$ cat src/rtl/md_bus_pkg.sv
// Shared definitions for the md_bus_share bus-ownership slice.
package md_bus_pkg;

    typedef enum logic [1:0] {
        ST_IDLE = 2'd0,
        ST_OWN  = 2'd1,
        ST_TURN = 2'd2
    } state_e;

    // Widest source count the slice supports; also sets the forced-select width.
    localparam int MAX_SRC = 8;
    localparam int SEL_W   = 3;

    // True when at least two bits of v are set.
    function automatic logic popcnt_ge2(input logic [MAX_SRC-1:0] v);
        logic seen;
        logic ge2;
        seen = 1'b0;
        ge2  = 1'b0;
        for (int i = 0; i < MAX_SRC; i++) begin
            if (v[i]) begin
                ge2  = ge2 | seen;
                seen = 1'b1;
            end
        end
        return ge2;
    endfunction

    // Bit pos of the one-hot decode of idx.
    function automatic logic onehot_bit(input logic [SEL_W-1:0] idx, input int pos);
        return idx == SEL_W'(pos);
    endfunction

endpackage

$ cat src/rtl/md_rr_pick.sv
// Next-owner picker: fixed priority (lowest index) or round-robin after the last owner.
module md_rr_pick
    import md_bus_pkg::*;
#(
    parameter int NSRC = 4,
    parameter int RR   = 0,
    localparam int IW  = $clog2(NSRC)
) (
    input  logic [NSRC-1:0] req,
    input  logic [IW-1:0]   ptr,
    output logic [IW-1:0]   idx,
    output logic            vld
);

    // Fixed priority is round-robin starting after the top index, so both share one scan.
    logic [IW-1:0] base;

    // Scan from farthest to nearest candidate so the nearest set request wins.
    always_comb begin
        base = (RR != 0) ? ptr : IW'(NSRC - 1);
        idx  = '0;
        vld  = 1'b0;
        for (int i = NSRC; i >= 1; i--) begin
            int j;
            j = (int'(base) + i) % NSRC;
            if (req[IW'(j)]) begin
                idx = IW'(j);
                vld = 1'b1;
            end
        end
    end

endmodule

$ cat src/rtl/md_bus_share.sv
// N-source shared-bus driver: registered ownership, turnaround, per-lane direction,
// test-mode forced routing and a contention monitor.
module md_bus_share
    import md_bus_pkg::*;
#(
    parameter int NSRC  = 4,
    parameter int W     = 16,
    parameter int LANES = 2,
    parameter int TURN  = 1,
    parameter int RR    = 0,
    parameter int CNT_W = 8
) (
    input  logic                  MCLK,
    input  logic                  SRES,
    input  logic                  MCLK_e,
    input  logic [NSRC-1:0]       req,
    input  logic [NSRC*LANES-1:0] lane_req,
    input  logic [NSRC*W-1:0]     src_data,
    input  logic                  force_en,
    input  logic [2:0]            force_sel,
    output logic [W-1:0]          bus_o,
    output logic [W-1:0]          bus_d,
    output logic [NSRC-1:0]       grant,
    output logic                  busy,
    output logic                  contend,
    output logic [CNT_W-1:0]      cont_cnt
);

    localparam int IW              = $clog2(NSRC);
    localparam int LW              = W / LANES;
    localparam logic [1:0] TURN_INIT = 2'(TURN);

    state_e             state_q, state_d;
    logic [IW-1:0]      owner_q, owner_d;
    logic [IW-1:0]      ptr_q, ptr_d;
    logic [1:0]         turn_q, turn_d;
    logic               contend_q, contend_d;
    logic [CNT_W-1:0]   cnt_q, cnt_d;
    logic               repick;
    logic [IW-1:0]      pick_idx;
    logic               pick_vld;
    logic [SEL_W-1:0]   sel;
    logic               sel_vld;
    logic [LANES-1:0]   lane_on;

    md_rr_pick #(
        .NSRC (NSRC),
        .RR   (RR)
    ) u_pick (
        .req (req),
        .ptr (ptr_q),
        .idx (pick_idx),
        .vld (pick_vld)
    );

    // Ownership FSM next state, turnaround countdown and contention monitor.
    always_comb begin
        state_d   = state_q;
        owner_d   = owner_q;
        ptr_d     = ptr_q;
        turn_d    = turn_q;
        contend_d = contend_q;
        cnt_d     = cnt_q;
        repick    = 1'b0;
        case (state_q)
            ST_IDLE: repick = 1'b1;
            ST_OWN: begin
                if (!req[owner_q]) begin
                    if (TURN > 0) begin
                        state_d = ST_TURN;
                        turn_d  = TURN_INIT;
                    end else begin
                        repick = 1'b1;
                    end
                end
            end
            ST_TURN: begin
                if (turn_q <= 2'd1) begin
                    repick = 1'b1;
                end else begin
                    turn_d = turn_q - 2'd1;
                end
            end
            default: state_d = ST_IDLE;
        endcase
        if (repick) begin
            if (pick_vld) begin
                state_d = ST_OWN;
                owner_d = pick_idx;
                ptr_d   = pick_idx;
            end else begin
                state_d = ST_IDLE;
            end
        end
        if (popcnt_ge2(MAX_SRC'(req))) begin
            contend_d = 1'b1;
            if (cnt_q != '1) begin
                cnt_d = cnt_q + CNT_W'(1);
            end
        end
    end

    // State registers advance only on enabled clock edges; reset releases the bus at once.
    always_ff @(posedge MCLK or negedge SRES) begin
        if (!SRES) begin
            state_q   <= ST_IDLE;
            owner_q   <= '0;
            ptr_q     <= '0;
            turn_q    <= '0;
            contend_q <= 1'b0;
            cnt_q     <= '0;
        end else if (MCLK_e) begin
            state_q   <= state_d;
            owner_q   <= owner_d;
            ptr_q     <= ptr_d;
            turn_q    <= turn_d;
            contend_q <= contend_d;
            cnt_q     <= cnt_d;
        end
    end

    // Pad drive: the forced source overrides the registered owner; out-of-range means released.
    always_comb begin
        if (force_en) begin
            sel     = force_sel;
            sel_vld = (int'(force_sel) < NSRC);
        end else begin
            sel     = SEL_W'(owner_q);
            sel_vld = (state_q == ST_OWN);
        end
        bus_o   = '0;
        grant   = '0;
        lane_on = '0;
        for (int i = 0; i < NSRC; i++) begin
            if (sel_vld && onehot_bit(sel, i)) begin
                bus_o    = src_data[i*W +: W];
                lane_on  = lane_req[i*LANES +: LANES];
                grant[i] = 1'b1;
            end
        end
        bus_d = '1;
        for (int k = 0; k < LANES; k++) begin
            bus_d[k*LW +: LW] = {LW{~lane_on[k]}};
        end
    end

    assign busy     = (state_q == ST_OWN);
    assign contend  = contend_q;
    assign cont_cnt = cnt_q;

endmodule
$ cat config.mk
export PLATFORM = asap7
export DESIGN_NAME = md_bus_share
export DESIGN_NICKNAME = d
export VERILOG_FILES = /design/src/rtl/md_bus_pkg.sv /design/src/rtl/md_rr_pick.sv /design/src/rtl/md_bus_share.sv
export SDC_FILE = /design/constraint.sdc
export NUM_CORES = 1
export LEC_CHECK = 0
export BUFFER_PORTS_ARGS = -buffer_cell BUFx3_ASAP7_75t_R
export CORE_ASPECT_RATIO = 1.4
export CORE_MARGIN = 1.5
export CORE_UTILIZATION = 29
export CORNER = WC
export CTS_CLUSTER_DIAMETER = 25
export DETAILED_ROUTE_END_ITERATION = 10
export PLACE_DENSITY = 0.69
export SLEW_MARGIN = 20
export SYNTH_ARGS = -nofsm -noshare
export SYNTH_HDL_FRONTEND = slang
export SYNTH_SLANG_ARGS = --single-unit
$ cat constraint.sdc
# times in ps, capacitances in fF
create_clock -name MCLK -period 530 [get_ports MCLK]
set_input_delay 26.5 -clock MCLK [delete_from_list [all_inputs] [get_ports MCLK]]
set_output_delay 26.5 -clock MCLK [all_outputs]
set_load 1 [all_outputs]
Word level (Yosys, flattened, before mapping)
Index checks and enable logic that the tools add are counted.
- register bits after elaboration: 15
- word-level logic and storage cells: 72
- output and inout port bits: 46
- bits of input ports: 83
- reductions and logical operators: 13
- $lt $le $gt $ge: 3
- muxes and demuxes: 35
- equality and inequality tests: 10
- add/subtract/negate cells: 2
- bitwise operators: 4
- operators by type and width (operator ; number):
    $mux 16 ; 4
    $mux 1 ; 18
    $mux 2 ; 8
    $reduce_and 3->1 ; 3
    $add 8x1->8 const B ; 1
    $ne 8x8->1 const B ; 1
    $pmux 2 s2 ; 2
    $eq 3x2->1 const B ; 2
    $logic_and 1x1->1 ; 4
    $ne 2x2->1 const B ; 2
    $reduce_and 4->1 ; 1
    $eq 3x1->1 const B ; 1
    $logic_not 3->1 ; 1
    $lt 2x3->1 const B ; 1
    $lt 3x3->1 const B ; 1
    $mux 3 ; 1
    $ne 3x3->1 const B ; 1
    $bmux 1 s2 ; 1
    $eq 2x1->1 const B ; 1
    $eq 2x2->1 const B ; 1
    $le 2x1->1 const B ; 1
    $logic_not 2->1 ; 1
    $ne 2x1->1 const B ; 1
    $not 1->1 ; 2
    6 further kinds ; 7

Longest topological paths before layout
Gate-level depths: netlist (run 1).
- depth in word-level cells: 8
- gate-level depth with buffers: 7
- gate-level depth less buffers: 4

Cells and area by module
From an unflattened synthesis (run 1), not the netlist that was laid out.
- cells, all modules: 175
- area, all modules: 22.555 µm²
- modules (own cells, without submodules) (module ; sequential area each (µm²) ; cells an instance ; times used ; area each (µm²)):
    md_bus_share ; 5.686 ; 170 ; 1 ; 22.060
    md_rr_pick ; 0.000 ; 5 ; 1 ; 0.496

Worst setup path after synthesis (run 1)
Ideal clock, no wire load.
- path type: register to output
- start: register owner_q[0]
- end: output bus_d[10]
- arrival time: 374.6 ps
- cell stages (with the launch flop): 8
- path buffers: 3
- path slack: 128.9 ps
- required time: 503.5 ps
- cells stage by stage: DFFASRHQNx1 -> OR2x2 -> BUFx3 -> BUFx3 -> AND3x1 -> AO21x1 -> AOI21x1 -> BUFx2
- longest elaborated chain between the ends: 8
- elaborated cells between the ends (all ways): 14
- those cells by class: eq/ne: 3; mux: 5; bitwise: 1; reduce/logical: 5
- ends and longest elaborated chain (what ; line ; RTL):
    from (decl) ; md_bus_share.sv:34 ; logic [IW-1:0] owner_q, owner_d;
    from (signal assigned) ; md_bus_share.sv:114 ; owner_q <= owner_d;
    $mux 3 (*) ; md_bus_share.sv:124 ; if (force_en) begin
    $logic_not 3->1 ; md_bus_pkg.sv:31 ; return idx == SEL_W'(pos);
    $logic_and 1x1->1 ; md_bus_share.sv:135 ; if (sel_vld && onehot_bit(sel, i)) begin
    $mux 2 (3 in series) ; md_bus_share.sv:135 ;
    $mux 2 (*) ; md_bus_share.sv:135 ;
    $not 1->1 (*) ; md_bus_share.sv:143 ; bus_d[k*LW +: LW] = {LW{~lane_on[k]}};
    to (decl) ; md_bus_share.sv:22 ; output logic [W-1:0] bus_d,
Every way passes the cells marked *; elsewhere a longest branch is shown, timed or not.

Worst setup path in the final report (run 1)
- start: register state_q[0]
- end: output bus_o[8]
- longest elaborated chain between the ends: 7
- elaborated cells between the ends (all ways): 10
- those cells by class: eq/ne: 1; mux: 5; reduce/logical: 4
- ends and longest elaborated chain (what ; line ; RTL):
    from (decl) ; md_bus_share.sv:33 ; state_e state_q, state_d;
    from (signal assigned) ; md_bus_share.sv:113 ; state_q <= state_d;
    $eq 2x1->1 (*) ; md_bus_share.sv:129 ; sel_vld = (state_q == ST_OWN);
    $mux 1 (*) ; md_bus_share.sv:124 ;
    $logic_and 1x1->1 ; md_bus_share.sv:135 ;
    $mux 16 (3 in series) ; md_bus_share.sv:135 ;
    $mux 16 (*) ; md_bus_share.sv:135 ;
    to (decl) ; md_bus_share.sv:21 ; output logic [W-1:0] bus_o,
Marked as above.

==> results of run 1 <==
logic make-up after synthesis:
family | Yosys count | synth area share [%]
other | 1 | 0.209
buffers and inverters | 47 | 14.1
adders and majority gates | 1 | 0.628
and+or+nand+nor | 48 | 20.8
AOI/OAI and AO/OA | 61 | 36.4
DFF | 14 | 25.4
xor gates and xnor gates | 3 | 2.51
stage by stage:
step	instances	utilization (%)
6_report	373	48.9
5_1_grt	373	48.9
4_1_cts	371	48.6
3_5_place_dp	363	47.5
3_3_place_gp	363	47.5
2_1_floorplan	188	-
registers in the layout, summed over array words and instances (netlist names):
signal	flops
cont_cnt	8
turn_q	2
contend	1
owner_q	1
state_q	2
power by group:
part           leakage [nW]  internal, mW  switching (mW)  total (mW)
combinational           370        0.0608          0.0452       0.106
clock                  6.13       0.00947         0.00747      0.0169
sequential             37.2        0.0343          0.0107      0.0451
routing by layer:
| layer | track usage (%) | up-vias | wire, um |
|---|---|---|---|
| M7 | 0 | - | 0 |
| M6 | 0 | 0 | 0 |
| M5 | 2.94 | 0 | 53 |
| M4 | 2.43 | 40 | 100 |
| M3 | 10.9 | 203 | 275 |
| M2 | 14.4 | 1157 | 282 |
| M1 | - | 875 | - |
cell usage in the layout (no fill, tap or decap), drive strengths merged, types with 5 or more instances in the layout:
cell type / instances
AND3: 21
AO21: 19
AO222: 16
AOI21: 9
BUF: 141
DFFASRHQN: 14
INV: 18
NAND2: 8
NOR2: 5
TIEHI: 14
repair_timing:
item / 4_1_cts / 5_1_grt
setup buffers: 0 / 2
pin swaps: 1 / 1
setup endpoints to repair: 30 / 24
cloned: 1 / 0
endpoints found under the hold margin: 15 / 0
hold buffers: 3 / 0
worst max-delay path, delay by kind of cell, from the launching register on:
kind / cells / cell delay (ps)
compound gates: 2 / 151
buf+inv: 2 / 80
flops: 1 / 118
simple gates: 1 / 67
layout make-up:
cell class                      count  share of cell area [%]
Multi-Input combinational cell    114                    37.6
Tap cell                           72                    6.19
Inverter                           18                    2.37
Sequential cell                    14                    15.7
Clock buffer                        4                    1.16
Timing Repair Buffer              137                    35.2
Tie cell                           14                    1.81
path summary, 6_finish.rpt:
check | slack [ps] | from | cells past startpoint | to
worst max-delay path | 25 | state_q[0] | 5 | bus_o[8]
worst min-delay path | 1 | req[1] | 3 | owner_q[0]
min in group asynchronous | 7 | SRES | 3 | contend
worst max register to register | 118 | cont_cnt[1] | 4 | cont_cnt[1]
worst min register to register | 93 | cont_cnt[7] | 1 | cont_cnt[7]
max in group asynchronous | 490 | SRES | 3 | cont_cnt[1]
cells in the mapped netlist (2+ instances only):
cell type / number / share of area, %
XNOR2x1: 3 / 2.5
AO22x1: 2 / 1.3
NOR2x1: 5 / 2.1
OA211x2: 3 / 1.7
OR2x2: 2 / 0.84
AO21x1: 19 / 8.0
OA21x2: 3 / 1.5
BUFx3: 2 / 0.84
DFFASRHQNx1: 14 / 25
AO222x2: 16 / 13
INVx1: 17 / 3.6
OAI22x1: 2 / 1.4
AND3x1: 20 / 8.4
OR4x1: 3 / 1.5
OR3x1: 3 / 1.3
AND4x1: 4 / 2.0
NAND2x1: 8 / 3.3
BUFx2: 27 / 9.4
OAI21x1: 4 / 2.2
AOI21x1: 9 / 5.0
==> metrics.txt, run 1 <==
status finished, final reports clean; CP Data Required Time 503 ps; IO Count 129; Routability Congestion 0.541; Max Fclk between 1.5 and 2 GHz; Via density 6.10; final worst-path cycle share 95.3%; # nets final 385; CTS resizes 0; core box area slightly below 70 um2; fillers 371; H-tree depth 1; Starting DRT DRC Count 42; Worst EP arrival 478 ps; pre-CTS WS 41.9 ps; Total Routing Usage GR 6.21%; crit path max fanout 10; CTS root buf BUFx2; gr ovfl total 0; clk_skew 4.97 ps; Hold Crit Class in2reg; Final Setup Violations 0; Avg WL per Cell ~1.9 um; largest net degree at the start of global routing 20; max-slew violations 0; Tightest Pin Transition 200 ps; asr flop ratio synth 100%; register area share after synthesis ~25%; worst vdd ir approximately 1300 uV; DP HPWL 601 um; first-pass GRT wire length 1.07 mm; Die Area ~130 um2; CTS tree done; Setup CP Type reg2out; Initial Util 30.2%; CP max-delay cell DFFASRHQNx1; total clock sinks 14; WHS 1.45 ps; Total Power 0.168 mW; Hold Fails Final Rpt 0; vias in the first global route 2153; crit path setup slack, layout 25.1 ps; Die Y 13.0 um; Clk pin slew, worst setup/hold paths 38 ps; Reg area 5.31 um2; total of max-cap violations 0; total CTS buffers 3; power density cells 4970 nW/um2; n_diodes 0; Synth Register Bits 14; Post-DP Area 32.9 um2; via count about 2300; YS warnings 1; CTS max path bufs 2; Mapped Cells 175; Startpoint Class flop; Worst slew margin 37.7%; Synth Flop Type DFFASRHQNx1; Worst path max stage delay 118 ps; Setup TNS Final 0 ps; worst skew pair latency 61 ps; static leakage power 414 nW; width of the die 10.2 um; Routed WL 711 um; share of layout cells above drive strength 1 56.5%; Tmin final 505 ps; floorplan row count 36; Synth Area per Inst roughly 0.12 um2; Setup crit end kind output port; area occupied by multi-input gates 12.7 um2; DR pass1 iterations 4; Routed Antenna Nets 0; unrepaired setup endpoints after global routing no; Cell Chain, Critical Path INVx1 -> NAND2x1 -> OAI22x1 -> AO222x2 -> BUFx3; Area Overhead vs Synth 62.2%; Netlist cell types 29; design area 33.9 um2; Syn Std Cell Area 20.9 um2; drt drc 0; IO Port Bufs between 100 and 150
Note: power is estimated with default switching activity, not from simulation.
==> run 2, diff against run 1 <==
- CELL_PAD_IN_SITES_DETAIL_PLACEMENT: not set -> 1
- CELL_PAD_IN_SITES_GLOBAL_PLACEMENT: not set -> 2
- CORE_UTILIZATION: 29 -> 22
- GPL_ROUTABILITY_DRIVEN: not set -> 0
- PLACE_DENSITY: 0.69 -> 0.89
- TNS_END_PERCENT: not set -> 5
==> metrics.txt, run 2 (same netlist as run 1, synthesis figures left out) <==
status finished, final reports clean; crit path max fanout 19; Max Fclk 1.97 GHz; Worst EP arrival 480 ps; GRT M4 Usage 2.34%; # nets final 387; IO Count about 130; max-slew violations 0; GRT M2 Usage 12.1%; DP HPWL 670 um; core box area just over 90 um2; Routed Antenna Nets 0; Avg WL per Cell slightly above 2 um; worst skew pair latency 70 ps; via count 2328; Starting DRT DRC Count between 70 and 80; pre-CTS WS 66.0 ps; Initial Util around 22%; CP Data Required Time 503 ps; Tmin final roughly 500 ps; M3 usage between 10% and 20%; final worst-path cycle share 95.6%; Placed Instances 376; crit path setup slack, layout 23.3 ps; clk_skew 3.28 ps; first-pass GRT wire length 1.19 mm; worst vdd ir between 1000 and 1500 uV; CTS tree done; drt drc 0; CTS root buf BUFx4; n_diodes 0; WHS ~3.0 ps; total CTS buffers 3; gr ovfl total 0; design area 34.4 um2; Tightest Pin Transition approximately 210 ps; Total Power 0.173 mW; Setup CP Type reg2out; Startpoint Class flop; Finished Layout Cells 387; final core occ 37.0%; H-tree depth 1; Largest register FFs 8; static leakage power ~410 nW; Clk pin slew, worst setup/hold paths 28 ps; Via density approximately 6; Hold Fails Final Rpt 0; Worst slew margin 34.6%; busiest grt layer M2; leading cell types in the layout, fill and taps excluded BUFx3, AND3x1, AO21x1; Die Area 163 um2; Post-DP Area 33.3 um2; fillers 595; Total Routing Usage GR 5.64%; Setup TNS Final 0 ps; DR pass1 iterations 4; CTS max path bufs 2; Hold Crit Class in2async; Setup crit end kind output port; total of max-cap violations 0; power density cells slightly above 5000 nW/um2; share of layout cells above drive strength 1 56.8%; IO Port Bufs 128; total clock sinks 14; width of the die 11.2 um; commonest non-fill, non-tap cell in the layout BUFx3; unrepaired setup endpoints after global routing no; CTS resizes 0; Die Y 14.5 um; largest net degree at the start of global routing 20; Area Overhead vs Synth 64.6%; floorplan row count 42; Routed WL 802 um; Final Setup Violations 0; vias in the first global route 2314
[run 2: cell types whose count changed in the layout (fill, tap and decap cells not counted), sizes merged]
cell  before  now
BUF      141  143
[run 2: report_power, final]
group | switching [mW] | total [mW] | leakage [nW] | internal [mW]
Combinational | 0.0468 | 0.108 | 368 | 0.0608
Clock | 0.00778 | 0.0207 | 8.25 | 0.0129
Sequential | 0.00989 | 0.0444 | 37.2 | 0.0344
[run 2: metal layers]
layer  wire, um  up-vias  part of all wire (%)
M5           53        2                   6.6
M1            -      878                     -
M3          339      191                    42
M2          313     1206                    39
M4           95       51                    12
M7            0        -                     0
M6            0        0                     0
[run 2: timing repair]
item | 4_1_cts | 5_1_grt
setup buffers | 0 | 0
hold buffers | 6 | 0
endpoints found under the hold margin | 16 | 0
setup endpoints to repair | 16 | 0
[run 2: final timing paths]
kind / from / to / slack, ps / depth (start not counted)
worst min-delay path: SRES / contend / 3 / 3
worst min register to register: cont_cnt[7] / cont_cnt[7] / 95 / 1
max in group asynchronous: SRES / cont_cnt[1] / 497 / 3
min in group MCLK: req[1] / state_q[0] / 21 / 4
worst max register to register: cont_cnt[1] / cont_cnt[1] / 124 / 4
worst max-delay path: owner_q[0] / bus_d[2] / 23 / 5
[run 2: layout make-up]
| type | instances | area [um2] | area share (%) |
|---|---|---|---|
| Inverter | 18 | 0.802 | 2.33 |
| Clock buffer | 4 | 0.481 | 1.40 |
| Multi-Input combinational cell | 114 | 12.7 | 37.0 |
| Timing Repair Buffer | 139 | 12.0 | 34.9 |
| Sequential cell | 14 | 5.31 | 15.4 |
| Tie cell | 14 | 0.612 | 1.78 |
| Tap cell | 84 | 2.45 | 7.12 |
[run 2: critical path: stages, from the launching register on]
cell and delay (ps):
DFFASRHQNx1 115, OR2x2 49, NAND2x1 100, AO21x1 60, AOI21x1 36, BUFx3 48
==> run 3, diff against run 2 <==
- ABC_AREA: not set -> 1
- CORE_UTILIZATION: 22 -> 27
- PLACE_DENSITY: 0.89 -> not set
- PLACE_DENSITY_LB_ADDON: not set -> 0.1
==> metrics.txt, run 3 <==
CTS max path bufs 2; Routed Antenna Nets 0; status finished, final reports clean; Startpoint Class flop; Initial Util about 28%; IO Count 129; # nets final between 400 and 500; DRT M2 WL ~300 um; floorplan row count 44; first-pass GRT wire length 1.26 mm; total clock sinks 14; worst skew pair latency about 72 ps; crit path max fanout 12; Finished Layout Cells 430; Setup crit end kind output port; worst r2r dst cont_cnt[3]; vias in the first global route 2396; YS warnings 1; Die Y 15.2 um; Synth Flop Type DFFASRHQNx1; Hold Fails Final Rpt 0; Synth Area per Inst 0.135 um2; Critical R2R Launch cont_cnt[0]; Setup TNS Final 0 ps; Area Overhead vs Synth 46.4%; Tightest Pin Transition roughly 140 ps; Setup CP Type reg2out; Total Power between 0.15 and 0.2 mW; CP Data Required Time between 500 and 600 ps; M4 WL 86 um; DR pass1 iterations 2; via count 2270; Starting DRT DRC Count 32; final core occ 40.7%; gr ovfl total 0; Placed Instances ~420; total CTS buffers 3; Total Routing Usage GR approximately 5.7%; share of layout cells above drive strength 1 55.6%; Tmin final 497 ps; fillers just under 700; unrepaired setup endpoints after global routing no; design area 41.8 um2; asr flop ratio synth 100%; power density cells about 4500 nW/um2; CTS tree done; Routed WL 815 um; Final Setup Violations 0; Reg area 5.31 um2; static leakage power 458 nW; Clk pin slew, worst setup/hold paths 28 ps; largest net degree at the start of global routing 17; R2R cell count 6; Worst slew margin 55.5%; most common library cells after synthesis NAND2x1, INVx1, NAND2x2, AOI22x1; Hold Crit Class in2async; most frequent cell after synthesis NAND2x1; core box area 103 um2; commonest non-fill, non-tap cell in the layout BUFx3; DP HPWL 732 um; Die Area around 180 um2; final worst-path cycle share around 94%; leading area contributor after synthesis DFFASRHQNx1; Avg WL per Cell 1.90 um; worst vdd ir 903 uV; leading cell types in the layout, fill and taps excluded BUFx3, NAND2x1, INVx1; Via density 5.28; Max Fclk 2.01 GHz; drt drc 0; Netlist cell types 28; Syn Std Cell Area 28.5 um2; wire length on M3 342 um; area occupied by multi-input gates 19.9 um2; Post-DP Area between 40 and 50 um2; IO Port Bufs 128; H-tree depth 1; Largest register FFs 8; Synth Register Bits 14; Synth area leaders DFFASRHQNx1, NAND3x2, NAND2x1; clk_skew 2.78 ps; max-slew violations 0; CTS root buf BUFx4; Synth top area share 18.6%; total of max-cap violations 0; Mapped Cells 211; register area share after synthesis 18.6%; n_diodes 0; Worst EP arrival 471 ps; r2r setup slk approximately 160 ps; width of the die 11.7 um; CTS resizes 0
## run 3: power by group
part / internal (mW) / leakage [nW] / switching, mW / total [mW]
registers: 0.0353 / 33.7 / 0.0102 / 0.0455
clock network: 0.0129 / 8.25 / 0.00836 / 0.0213
logic: 0.0610 / 416 / 0.0597 / 0.121
total: 0.109 / 458 / 0.0782 / 0.188
## run 3: repair_timing
action | in CTS | in global routing
setup buffers | 0 | 1
endpoints found under the hold margin | 15 | 0
setup endpoints to repair | 0 | 30
hold buffers | 3 | 0
## run 3: metal layers
metal	global-route usage [%]	up-vias	part of all wire, %
M1	-	910	-
M2	12.4	1146	37
M3	9.90	149	42
M4	1.69	65	11
M5	3.90	0	10
M6	0	0	0
M7	0	-	0
## run 3: worst max-delay path by stage
stage	cells after the start	end	slack (ps)	start
global route	7	bus_o[13]	9	state_q[0]
global placement	8	bus_o[5]	94	state_q[1]
floorplan	7	bus_d[10]	112	state_q[1]
finish	7	bus_o[12]	33	owner_q[0]
detailed placement	8	bus_o[12]	85	state_q[1]
CTS	8	bus_o[12]	0.8	state_q[1]
## run 3: per-stage QoR
step | worst slack (ps) | hold slack, ps
2_1_floorplan | 112 | -1.75
3_3_place_gp | 93.7 | 34.6
3_5_place_dp | 85.2 | 34.4
4_1_cts | 0.824 | 4.30
5_1_grt | 9.27 | 4.99
6_report | 32.9 | 2.43
## run 3: cell families after synthesis
kind of cell,Yosys count,share of synthesized area (%)
AOI/OAI and AO/OA,38,17.0
xor gates and xnor gates,2,1.12
buffers and inverters,44,11.4
DFF,14,18.6
other,1,0.153
and+or+nand+nor,112,51.7
## run 3: worst max-delay path, cell delays in order, from the launching register on
cell	delay (ps)
DFFASRHQNx1	129
NAND2x1	40
NAND2x1	25
NOR2x2	49
BUFx6f	61
NAND2x1	30
NAND3x2	29
BUFx3	30
## run 3: cell type report
class | instances | area share (%)
Timing Repair Buffer | 136 | 28.5
Sequential cell | 14 | 12.7
Tap cell | 88 | 6.14
Tie cell | 14 | 1.46
Multi-Input combinational cell | 152 | 47.7
Inverter | 22 | 2.37
Clock buffer | 4 | 1.15
